<file path="src/rtl/fib_pkg.sv">
// Shared widths, FSM state type and prefix-masking helper for the FIB LPM scheduler.
package fib_pkg;

    localparam int unsigned PREFIX_W = 64;
    localparam int unsigned LEN_W    = 6;
    localparam int unsigned HASH_W   = 10;

    typedef enum logic [2:0] {
        StIdle,
        StHash,
        StWrite,
        StRead,
        StCheck,
        StResp
    } fib_lpm_state_e;

    // Keep the top len bits; len 0 yields all zeros.
    function automatic logic [PREFIX_W-1:0] fib_mask_prefix(input logic [PREFIX_W-1:0] prefix,
                                                            input logic [LEN_W-1:0]    len);
        logic [PREFIX_W-1:0] keep;
        keep = ~({PREFIX_W{1'b1}} >> len);
        return prefix & keep;
    endfunction

endpackage

</file>
<file path="src/rtl/fib_lpm_scheduler_if.sv">
// Request, result, hash-unit and valid-bit-table signals of the FIB LPM scheduler.
interface fib_lpm_scheduler_if;
    import fib_pkg::*;

    logic                ins_valid;
    logic                ins_ready;
    logic [PREFIX_W-1:0] ins_prefix;
    logic [LEN_W-1:0]    ins_len;
    logic                lkp_valid;
    logic                lkp_ready;
    logic [PREFIX_W-1:0] lkp_prefix;
    logic [LEN_W-1:0]    lkp_len;
    logic                res_valid;
    logic                res_ready;
    logic                res_hit;
    logic [PREFIX_W-1:0] res_prefix;
    logic [LEN_W-1:0]    res_len;
    logic [PREFIX_W-1:0] hash_prefix;
    logic [LEN_W-1:0]    hash_len;
    logic [HASH_W-1:0]   hash_value;
    logic                tbl_we;
    logic                tbl_re;
    logic [LEN_W-1:0]    tbl_len;
    logic [HASH_W-1:0]   tbl_hash;
    logic                tbl_rd_bit;
    logic                ins_done;

    modport slave (
        input  ins_valid, ins_prefix, ins_len, lkp_valid, lkp_prefix, lkp_len, res_ready,
               hash_value, tbl_rd_bit,
        output ins_ready, lkp_ready, res_valid, res_hit, res_prefix, res_len, hash_prefix,
               hash_len, tbl_we, tbl_re, tbl_len, tbl_hash, ins_done
    );

    modport master (
        output ins_valid, ins_prefix, ins_len, lkp_valid, lkp_prefix, lkp_len, res_ready,
               hash_value, tbl_rd_bit,
        input  ins_ready, lkp_ready, res_valid, res_hit, res_prefix, res_len, hash_prefix,
               hash_len, tbl_we, tbl_re, tbl_len, tbl_hash, ins_done
    );

endinterface

</file>
<file path="src/rtl/fib_rr_arb2.sv">
// Two-way round-robin arbiter; req/grant bit 0 is insert, bit 1 is lookup.
module fib_rr_arb2 (
    input  logic       clk,
    input  logic       rst,
    input  logic [1:0] req,
    input  logic       advance,
    output logic [1:0] grant
);

    logic last_lkp_q, last_lkp_d;

    always_comb begin
        grant = req;
        if (req == 2'b11) begin
            grant = last_lkp_q ? 2'b01 : 2'b10;
        end
        last_lkp_d = last_lkp_q;
        if (advance) begin
            last_lkp_d = grant[1];
        end
    end

    always_ff @(posedge clk) begin
        if (rst) begin
            last_lkp_q <= 1'b0;
        end else begin
            last_lkp_q <= last_lkp_d;
        end
    end

endmodule

</file>
<file path="src/rtl/fib_lpm_scheduler.sv">
// Shares one hash unit and the valid-bit table between insert and LPM lookup requesters.
// Optional FIB_LPM_STATS_EN adds saturating lookup/hit/insert/probe counters.
module fib_lpm_scheduler
    import fib_pkg::*;
#(
    parameter int unsigned HASH_LAT   = 1,
    parameter int unsigned MAX_PROBES = 64
) (
    input logic                clk,
    input logic                rst,
    fib_lpm_scheduler_if.slave bus
`ifdef FIB_LPM_STATS_EN
    ,
    output logic [31:0]        stat_lookups,
    output logic [31:0]        stat_hits,
    output logic [31:0]        stat_inserts,
    output logic [31:0]        stat_probes
`endif
);

    localparam int unsigned WaitW  = $clog2(HASH_LAT + 1);
    localparam int unsigned ProbeW = $clog2(MAX_PROBES + 1);

    fib_lpm_state_e      state_q, state_d;
    logic                op_lkp_q, op_lkp_d;
    logic [PREFIX_W-1:0] prefix_q, prefix_d;
    logic [LEN_W-1:0]    len_q, len_d;
    logic [HASH_W-1:0]   hash_q, hash_d;
    logic [WaitW-1:0]    wait_q, wait_d;
    logic [ProbeW-1:0]   probes_q, probes_d;
    logic                hit_q, hit_d;
    logic [1:0]          arb_grant;
    logic                arb_advance;
    logic [PREFIX_W-1:0] masked;

    assign masked = fib_mask_prefix(prefix_q, len_q);

    fib_rr_arb2 u_arb (
        .clk     (clk),
        .rst     (rst),
        .req     ({bus.lkp_valid, bus.ins_valid}),
        .advance (arb_advance),
        .grant   (arb_grant)
    );

    always_comb begin
        state_d         = state_q;
        op_lkp_d        = op_lkp_q;
        prefix_d        = prefix_q;
        len_d           = len_q;
        hash_d          = hash_q;
        wait_d          = wait_q;
        probes_d        = probes_q;
        hit_d           = hit_q;
        arb_advance     = 1'b0;
        bus.ins_ready   = 1'b0;
        bus.lkp_ready   = 1'b0;
        bus.res_valid   = 1'b0;
        bus.res_hit     = 1'b0;
        bus.res_prefix  = '0;
        bus.res_len     = '0;
        bus.hash_prefix = '0;
        bus.hash_len    = '0;
        bus.tbl_we      = 1'b0;
        bus.tbl_re      = 1'b0;
        bus.tbl_len     = '0;
        bus.tbl_hash    = '0;
        bus.ins_done    = 1'b0;

        unique case (state_q)
            StIdle: begin
                bus.ins_ready = arb_grant[0];
                bus.lkp_ready = arb_grant[1];
                if (arb_grant != 2'b00) begin
                    arb_advance = 1'b1;
                    op_lkp_d    = arb_grant[1];
                    prefix_d    = arb_grant[1] ? bus.lkp_prefix : bus.ins_prefix;
                    len_d       = arb_grant[1] ? bus.lkp_len : bus.ins_len;
                    wait_d      = '0;
                    probes_d    = '0;
                    hit_d       = 1'b0;
                    state_d     = StHash;
                end
            end
            StHash: begin
                bus.hash_prefix = masked;
                bus.hash_len    = len_q;
                // Inputs held for HASH_LAT cycles, then the result is captured.
                if (wait_q == WaitW'(HASH_LAT)) begin
                    hash_d  = bus.hash_value;
                    wait_d  = '0;
                    state_d = op_lkp_q ? StRead : StWrite;
                end else begin
                    wait_d = wait_q + WaitW'(1);
                end
            end
            StWrite: begin
                bus.tbl_we   = 1'b1;
                bus.tbl_len  = len_q;
                bus.tbl_hash = hash_q;
                bus.ins_done = 1'b1;
                state_d      = StIdle;
            end
            StRead: begin
                bus.tbl_re   = 1'b1;
                bus.tbl_len  = len_q;
                bus.tbl_hash = hash_q;
                state_d      = StCheck;
            end
            StCheck: begin
                if (bus.tbl_rd_bit) begin
                    hit_d   = 1'b1;
                    state_d = StResp;
                end else if (len_q == '0 || probes_q == ProbeW'(MAX_PROBES)) begin
                    hit_d   = 1'b0;
                    state_d = StResp;
                end else begin
                    len_d    = len_q - LEN_W'(1);
                    probes_d = probes_q + ProbeW'(1);
                    state_d  = StHash;
                end
            end
            StResp: begin
                bus.res_valid  = 1'b1;
                bus.res_hit    = hit_q;
                bus.res_len    = hit_q ? len_q : '0;
                bus.res_prefix = hit_q ? masked : '0;
                if (bus.res_ready) begin
                    state_d = StIdle;
                end
            end
            default: state_d = StIdle;
        endcase

        // Reset wins in the same cycle: no grant, write or result leaks out.
        if (rst) begin
            arb_advance     = 1'b0;
            bus.ins_ready   = 1'b0;
            bus.lkp_ready   = 1'b0;
            bus.res_valid   = 1'b0;
            bus.res_hit     = 1'b0;
            bus.res_prefix  = '0;
            bus.res_len     = '0;
            bus.hash_prefix = '0;
            bus.hash_len    = '0;
            bus.tbl_we      = 1'b0;
            bus.tbl_re      = 1'b0;
            bus.tbl_len     = '0;
            bus.tbl_hash    = '0;
            bus.ins_done    = 1'b0;
        end
    end

    always_ff @(posedge clk) begin
        if (rst) begin
            state_q  <= StIdle;
            op_lkp_q <= 1'b0;
            prefix_q <= '0;
            len_q    <= '0;
            hash_q   <= '0;
            wait_q   <= '0;
            probes_q <= '0;
            hit_q    <= 1'b0;
        end else begin
            state_q  <= state_d;
            op_lkp_q <= op_lkp_d;
            prefix_q <= prefix_d;
            len_q    <= len_d;
            hash_q   <= hash_d;
            wait_q   <= wait_d;
            probes_q <= probes_d;
            hit_q    <= hit_d;
        end
    end

`ifdef FIB_LPM_STATS_EN
    logic [31:0] lookups_q, lookups_d, hits_q, hits_d;
    logic [31:0] inserts_q, inserts_d, probes_cnt_q, probes_cnt_d;

    function automatic logic [31:0] sat_inc(input logic [31:0] v);
        return (v == '1) ? v : v + 32'd1;
    endfunction

    always_comb begin
        lookups_d    = lookups_q;
        hits_d       = hits_q;
        inserts_d    = inserts_q;
        probes_cnt_d = probes_cnt_q;
        if (bus.lkp_valid && bus.lkp_ready) lookups_d = sat_inc(lookups_q);
        if (state_q == StCheck && bus.tbl_rd_bit) hits_d = sat_inc(hits_q);
        if (bus.tbl_we) inserts_d = sat_inc(inserts_q);
        if (bus.tbl_re) probes_cnt_d = sat_inc(probes_cnt_q);
    end

    always_ff @(posedge clk) begin
        if (rst) begin
            lookups_q    <= '0;
            hits_q       <= '0;
            inserts_q    <= '0;
            probes_cnt_q <= '0;
        end else begin
            lookups_q    <= lookups_d;
            hits_q       <= hits_d;
            inserts_q    <= inserts_d;
            probes_cnt_q <= probes_cnt_d;
        end
    end

    assign stat_lookups = lookups_q;
    assign stat_hits    = hits_q;
    assign stat_inserts = inserts_q;
    assign stat_probes  = probes_cnt_q;
`endif

endmodule

</file>
<file path="src/flat_wrapper.sv">
// flat-port wrapper written by rule: the top's interface ports become plain ports
module fib_lpm_scheduler_flat import fib_pkg::*;
#(
    parameter int unsigned HASH_LAT   = 1,
    parameter int unsigned MAX_PROBES = 64
)
  (clk, rst, bus_ins_valid, bus_ins_prefix, bus_ins_len, bus_lkp_valid, bus_lkp_prefix, bus_lkp_len, bus_res_ready, bus_hash_value, bus_tbl_rd_bit, bus_ins_ready, bus_lkp_ready, bus_res_valid, bus_res_hit, bus_res_prefix, bus_res_len, bus_hash_prefix, bus_hash_len, bus_tbl_we, bus_tbl_re, bus_tbl_len, bus_tbl_hash, bus_ins_done);
  fib_lpm_scheduler_if bus_i ();
  input logic clk;
  input logic rst;
  input wire logic [$bits(bus_i.ins_valid)-1:0] bus_ins_valid;
  input wire logic [$bits(bus_i.ins_prefix)-1:0] bus_ins_prefix;
  input wire logic [$bits(bus_i.ins_len)-1:0] bus_ins_len;
  input wire logic [$bits(bus_i.lkp_valid)-1:0] bus_lkp_valid;
  input wire logic [$bits(bus_i.lkp_prefix)-1:0] bus_lkp_prefix;
  input wire logic [$bits(bus_i.lkp_len)-1:0] bus_lkp_len;
  input wire logic [$bits(bus_i.res_ready)-1:0] bus_res_ready;
  input wire logic [$bits(bus_i.hash_value)-1:0] bus_hash_value;
  input wire logic [$bits(bus_i.tbl_rd_bit)-1:0] bus_tbl_rd_bit;
  output wire logic [$bits(bus_i.ins_ready)-1:0] bus_ins_ready;
  output wire logic [$bits(bus_i.lkp_ready)-1:0] bus_lkp_ready;
  output wire logic [$bits(bus_i.res_valid)-1:0] bus_res_valid;
  output wire logic [$bits(bus_i.res_hit)-1:0] bus_res_hit;
  output wire logic [$bits(bus_i.res_prefix)-1:0] bus_res_prefix;
  output wire logic [$bits(bus_i.res_len)-1:0] bus_res_len;
  output wire logic [$bits(bus_i.hash_prefix)-1:0] bus_hash_prefix;
  output wire logic [$bits(bus_i.hash_len)-1:0] bus_hash_len;
  output wire logic [$bits(bus_i.tbl_we)-1:0] bus_tbl_we;
  output wire logic [$bits(bus_i.tbl_re)-1:0] bus_tbl_re;
  output wire logic [$bits(bus_i.tbl_len)-1:0] bus_tbl_len;
  output wire logic [$bits(bus_i.tbl_hash)-1:0] bus_tbl_hash;
  output wire logic [$bits(bus_i.ins_done)-1:0] bus_ins_done;
  assign bus_i.ins_valid = bus_ins_valid;
  assign bus_i.ins_prefix = bus_ins_prefix;
  assign bus_i.ins_len = bus_ins_len;
  assign bus_i.lkp_valid = bus_lkp_valid;
  assign bus_i.lkp_prefix = bus_lkp_prefix;
  assign bus_i.lkp_len = bus_lkp_len;
  assign bus_i.res_ready = bus_res_ready;
  assign bus_i.hash_value = bus_hash_value;
  assign bus_i.tbl_rd_bit = bus_tbl_rd_bit;
  assign bus_ins_ready = bus_i.ins_ready;
  assign bus_lkp_ready = bus_i.lkp_ready;
  assign bus_res_valid = bus_i.res_valid;
  assign bus_res_hit = bus_i.res_hit;
  assign bus_res_prefix = bus_i.res_prefix;
  assign bus_res_len = bus_i.res_len;
  assign bus_hash_prefix = bus_i.hash_prefix;
  assign bus_hash_len = bus_i.hash_len;
  assign bus_tbl_we = bus_i.tbl_we;
  assign bus_tbl_re = bus_i.tbl_re;
  assign bus_tbl_len = bus_i.tbl_len;
  assign bus_tbl_hash = bus_i.tbl_hash;
  assign bus_ins_done = bus_i.ins_done;
  fib_lpm_scheduler #(.HASH_LAT(HASH_LAT), .MAX_PROBES(MAX_PROBES)) u_core (.clk(clk), .rst(rst), .bus(bus_i));
endmodule
</file>
<file path="config.mk">
export PLATFORM = ihp-sg13g2
export DESIGN_NAME = fib_lpm_scheduler_flat
export DESIGN_NICKNAME = d
export VERILOG_FILES = /design/src/rtl/fib_pkg.sv /design/src/rtl/fib_lpm_scheduler_if.sv /design/src/rtl/fib_rr_arb2.sv /design/src/rtl/fib_lpm_scheduler.sv /design/src/flat_wrapper.sv
export SDC_FILE = /design/constraint.sdc
export NUM_CORES = 1
export LEC_CHECK = 0
export BUFFER_PORTS_ARGS = -buffer_cell sg13g2_buf_2
export CELL_PAD_IN_SITES_DETAIL_PLACEMENT = 0
export CELL_PAD_IN_SITES_GLOBAL_PLACEMENT = 1
export CORE_MARGIN = 24
export CORE_UTILIZATION = 33
export CTS_CLUSTER_DIAMETER = 200
export DETAILED_ROUTE_END_ITERATION = 8
export PLACE_DENSITY_LB_ADDON = 0.05
export SKIP_LAST_GASP = 1
export SLEW_MARGIN = 20
export SYNTH_ARGS = -nofsm -noshare
export SYNTH_HDL_FRONTEND = slang
export SYNTH_SLANG_ARGS = --single-unit
</file>
<file path="constraint.sdc">
create_clock -name clk -period 1.2 [get_ports clk]
set_input_delay 0.12 -clock clk [delete_from_list [all_inputs] [get_ports clk]]
set_output_delay 0.12 -clock clk [all_outputs]
set_load 0.005 [all_outputs]
</file>
# Yosys cells after proc, flatten, opt, wreduce, memory -nomap -nowiden
# Cells that the tools add are included.
dict set report op_classes {
  n_reduce_logical 13
  n_eq_ne 13
  addsub 3
  n_bitwise 2
  n_mux 54
  shifts 1
}
# op n
set op_table {}
lappend op_table {{$mux W64} 6}
lappend op_table {{$mux W6} 11}
lappend op_table {{$and A64 B64 Y64} 1}
lappend op_table {{$not A64 Y64} 1}
lappend op_table {{$shr A64 B6 Y64 const A} 1}
lappend op_table {{$mux W7} 3}
lappend op_table {{$mux W1} 20}
lappend op_table {{$mux W10} 2}
lappend op_table {{$mux W3} 5}
lappend op_table {{$pmux W3 S5} 1}
lappend op_table {{$pmux W7 S2} 1}
lappend op_table {{$pmux W6 S2} 1}
lappend op_table {{$add A7 B1 Y7 const B} 1}
lappend op_table {{$eq A7 B7 Y1 const B} 1}
lappend op_table {{$eq A3 B2 Y1 const B} 2}
lappend op_table {{$eq A3 B3 Y1 const B} 2}
lappend op_table {{$logic_not A6 Y1} 1}
lappend op_table {{$ne A2 B2 Y1 const B} 3}
lappend op_table {{$reduce_and A2 Y1} 3}
lappend op_table {{$reduce_and A3 Y1} 2}
lappend op_table {{$reduce_bool A2 Y1} 3}
lappend op_table {{$sub A6 B1 Y6 const B} 1}
lappend op_table {{$mux W2} 2}
lappend op_table {{$ne A2 B1 Y1 const B} 2}
lappend op_table {{9 further kinds} 10}
dict set report totals {
  reg_bits 94
  elab_cells 95
}

# Longest topological paths before layout
dict set report logic_depth {
  word_depth 6
  depth_mapped 11
  ltp_nobuf 6
}

# Cells and area by module
# Synthesis repeated with hierarchy kept, for this count alone.
dict set report hier_totals {
  hier_cells 880
  hier_area_um2 11866.1
}
# mod seq_area_each_um2 area_each_um2 cells_each n_inst
set modules_own_cells {}
lappend modules_own_cells {fib_lpm_scheduler 4507.0 11744.5 871 1}
lappend modules_own_cells {fib_rr_arb2 49.0 121.6 9 1}

# Worst setup path before layout
# OpenSTA, ideal clock, no wires.
dict set report synth_timing {
  kind {flip-flop to flip-flop}
  from {reg u_core.state_q[1]}
  to {reg u_core.probes_q[6]}
  arrival_time_ps 1072
  setup_ps 122
  required_ps 1078
  slack_ps 7
  path_stages_with_launch 8
  cell_sequence {dfrbpq_1 > buf_16 > nor2_2 > and3_1 > buf_8 > nand3_1 > nor3_2 > mux2_1}
}
dict set report synth_via {
  elab_chain_len 3
}
# element line_no
set synth_lines {}
lappend synth_lines {{from (decl)} fib_lpm_scheduler.sv:24} ;# fib_lpm_state_e state_q, state_d;
lappend synth_lines {{from (signal assigned)} fib_lpm_scheduler.sv:156} ;# state_q <= StIdle;
lappend synth_lines {{from (signal assigned)} fib_lpm_scheduler.sv:165} ;# state_q <= state_d;
lappend synth_lines {{$eq A3 B3 Y1 / $logic_not A3 Y1 (equally long branches)} fib_lpm_scheduler.sv:70} ;# unique case (state_q)
lappend synth_lines {{$ne A2 B2 Y1 (no line), or another cell as far along} n/a}
lappend synth_lines {{$reduce_and A4 Y1 (no line)} n/a}
lappend synth_lines {{to (signal assigned)} fib_lpm_scheduler.sv:171} ;# probes_q <= probes_d;
lappend synth_lines {{to (decl)} fib_lpm_scheduler.sv:30} ;# logic [ProbeW-1:0] probes_q, probes_d;
# Several ways; a longest one is shown, not always the timed one.
# A chain may end at the register's enable or synchronous reset.

# Final worst setup path
dict set report layout_timing {
  from {reg u_core.state_q[1]}
  to {out bus_hash_prefix[9]}
}
dict set report layout_via {
  elab_chain_len 3
}
# element line_no
set layout_lines {}
lappend layout_lines {{$eq A3 B1 Y1} fib_lpm_scheduler.sv:70}
lappend layout_lines {{$mux W64} fib_lpm_scheduler.sv:70}
lappend layout_lines {{$mux W64} fib_lpm_scheduler.sv:136} ;# if (rst) begin
lappend layout_lines {{to (decl)} flat_wrapper.sv:26} ;# output wire logic [$bits(bus_i.hash_prefix)-1:0] bus_hash_prefix;
# Every way passes these cells.

==> impl_metrics.csv <==
group,metric,value,unit
sta,rsz0062_at_grt,"true",
cells_and_area,seq_area,4574,sq um
cells_and_area,diodes,0,
job,maxCapViolations,0,
sta,layout_min_cycle_time,1.413,ns
setup_path,crit_chain,"buf_1 -> nand3b_1 -> buf_4 -> buf_4 -> buf_4 -> nor2_1 -> buf_2",
setup_path,crit_arrival,1.29,ns
routing,wirelength_metal2,20990,um
place,io_buffers,314,
sta,timing.final.crit_share,117.8,%
grt,antenna_found_initial,0,
place,dp_slack,-0.1255,ns
clocking,cts.clk_slew.worst_paths,0.03,ns
routing,wl,40470,um
setup_path,crit_type,"reg2out",
setup_path,critPathSlowestCell,"dfrbpq_2",
setup_path,end_kind,"output port",
place,gp_congestion,0.5990,
synth,syn_area,11440,sq um
cells_and_area,final_area,18220,sq um
floorplan,fp-row-count,48,
cells_and_area,fill_cells,2040,
pwr,ir_drop,10.41,mV
synth,netlist_instances,805,
setup_path,max_stage_delay,0.18,ns
cells_and_area,area_growth_syn_to_layout,59.22,%
routing,viasPerCell,5.143,
setup_path,crit_path_start_kind,"register",
grt,grtUsageTotal,9.552,%
synth,synth.distinct_cells,36,
routing,wl_metal3,18660,um
sta,whs,0.03837,ns
synth,synthFlopType,"dfrbpq_1",
synth,ys_seq_area_share,39.82,%
grt,grt.overflow.total,0,
sta,fin_ws,-0.2133,ns
run_status,violations,"fanout limit, setup timing",
clocking,tritoncts,"done",
sta,fmax,0.7075,GHz
clocking,numCtsBuffers,17,
setup_path,crit_top_cell,"buf_4",
cells_and_area,final_nets,1525,
setup_path,cp.required,1.08,ns
hold_path,hp-class,"in2reg",
sta,drv_fanout,1,
sta,finalClockSkew,0.008641,ns
clocking,clock-sinks,93,
sta,maxSlewViolCount,0,
floorplan,die_w,234.2,um
floorplan,taps,0,
sta,slew_headroom,91.11,%
floorplan,start_util,33.95,%
routing,drc_errors,0,
setup_path,crit_family,"buffers and inverters",
sta,hold_viol,0,
sta,finalSetupViolations,158,
grt,grt_pass1_wl,57110,um
place,placed_cell_area,15570,sq um
place,dp_hpwl,33900,um
cells_and_area,layout.cells.non_filler,1370,
grt,grt_pass1_vias,7555,
place,place_inst,1277,
cells_and_area,multi_input_area,5926,sq um
run_status,status,"complete, but fails checks",
clocking,ctsLongestPathBuffers,2,
clocking,root_buffer,"buf_8",
routing,ant_nets,0,
grt,grt_max_degree,17,
pwr,p_leak,1088,nW
floorplan,die_h,234.2,um
setup_path,crit_buf_inv,5,
synth,ys_seq_elements,93,
setup_path,critical_path_peak_fanout,8,
pwr,powerDensity,576.0,nW/um^2
routing,drt_iter0_drc,309,
sta,tightest_slew,0.2229,ns
floorplan,die_area,54860,sq um
clocking,clock_latency,0.30,ns
clocking,cts-htree-levels,4,
synth,avgSynthCellArea,14.22,sq um
floorplan,coreArea,33700,sq um
routing,num_vias,7046,
floorplan,pin_count,319,
routing,first_pass_iters,4,
routing,route.detailed.wl_per_inst,29.54,um
routing,wl_metal4,728,um
synth,synth_warnings,1,
cells_and_area,drive_gt1_share,40.80,%
through the flow:
step | utilization [%] | setup TNS (ns) | power (mW)
floorplan | - | 0 | 6.111
global placement | 46.18 | -0.8276 | 6.945
detailed placement | 46.20 | -1.759 | 6.956
CTS | 52.03 | -26.87 | 10.32
global route | 54.06 | -40.18 | 10.96
finish | 54.06 | -22.65 | 10.50
area by class of cell:
| type | count | share of cell area [%] |
|---|---|---|
| Multi-Input combinational cell | 560 | 32.52 |
| Clock inverter | 3 | 0.08962 |
| Timing Repair Buffer | 528 | 32.05 |
| Sequential cell | 93 | 25.10 |
| Clock buffer | 17 | 4.113 |
| Tie cell | 95 | 3.784 |
| Inverter | 74 | 2.340 |
kinds of logic (layout without fill, tap and decap cells):
logic type | after synthesis | in the layout | share of synthesized area [%]
mux | 69 | 69 | 10.94
compound gates | 164 | 164 | 14.36
flops | 93 | 93 | 39.82
other cells | 2 | 95 | 0.1269
buf+inv | 150 | 622 | 10.91
simple gates | 327 | 327 | 23.84
sequential cells by signal, indices dropped and copies added, names as in the netlist:
signal,cells
u_core.prefix_q,63
u_core.hash_q,10
u_core.probes_q,7
u_core.len_q,6
u_core.state_q,3
u_core.hit_q,1
u_core.op_lkp_q,1
u_core.u_arb.last_lkp_q,1
u_core.wait_q,1
synthesized netlist by cell type, drive strengths merged, types with 16 or more instances:
master	number	area, sq um
dfrbpq	93	4556
nand2b	17	154.2
inv	74	408.2
buf	76	840.1
nor2	145	1063
a21oi	37	341.1
nand3	16	145.2
a22oi	68	737.7
mux2	69	1252
o21ai	52	471.7
and2	42	381.0
nand2	60	450.0
per-layer routing:
| layer | part of all wire, % | global-route usage (%) |
|---|---|---|
| Metal2 | 52 | 22.59 |
| Metal3 | 46 | 16.19 |
| Metal4 | 1.8 | 0.06373 |
| Metal5 | 0.22 | 0 |
final timing paths:
kind / slack [ns] / from / endpoint / cells after the start
setup / recovery: -0.21 / u_core.state_q[1]$_SDFFE_PP0P_ / bus_hash_prefix[9] / 7
hold / removal: 0.04 / rst / u_core.probes_q[0]$_SDFFE_PP0P_ / 2
setup reg to reg: 0.01 / u_core.len_q[1]$_SDFFE_PP0P_ / u_core.len_q[2]$_SDFFE_PP0P_ / 7
hold reg to reg: 0.30 / u_core.hash_q[5]$_SDFFE_PP0P_ / u_core.hash_q[5]$_SDFFE_PP0P_ / 2
power breakdown:
part	internal, mW	switching, mW
sequential	4.72	0.163
clock	2.00	0.985
combinational	1.36	1.26
total	8.09	2.41
placed cells by master (no fill, tap or decap), types with 4 or more instances in the layout:
cell type,instances
buf_8,47
buf_4,25
and2_1,37
and2_2,5
buf_16,25
nand2_1,49
nand2b_1,12
buf_1,85
a21o_1,5
nand2b_2,5
dfrbpq_1,83
nand3_1,16
tiehi,93
nor3_2,6
buf_2,353
inv_1,72
nor2_1,90
nand2_2,11
nor2_2,55
o21ai_1,52
a22oi_1,68
a21oi_1,33
nor2b_1,6
inv_4,4
dfrbpq_2,10
or2_1,9
nand4_1,4
a21oi_2,4
mux2_1,69
dlygate4sd3_1,10
worst register-to-register path: cells and delay by family (launching register included):
family / cells / stage delay, ns
flops: 1 / 0.21
simple gates: 3 / 0.42
compound gates: 2 / 0.22
buf+inv: 2 / 0.22
timing repair:
| item | in CTS | in global routing |
|---|---|---|
| pin swaps | 28 | 44 |
| resized for setup | 134 | 73 |
| setup buffers | 43 | 32 |
| endpoints found under the hold margin | 10 | 0 |
| endpoints found under the setup margin | 175 | 197 |
| hold buffers | 10 | 0 |
Power figures use the tool's default switching activity.
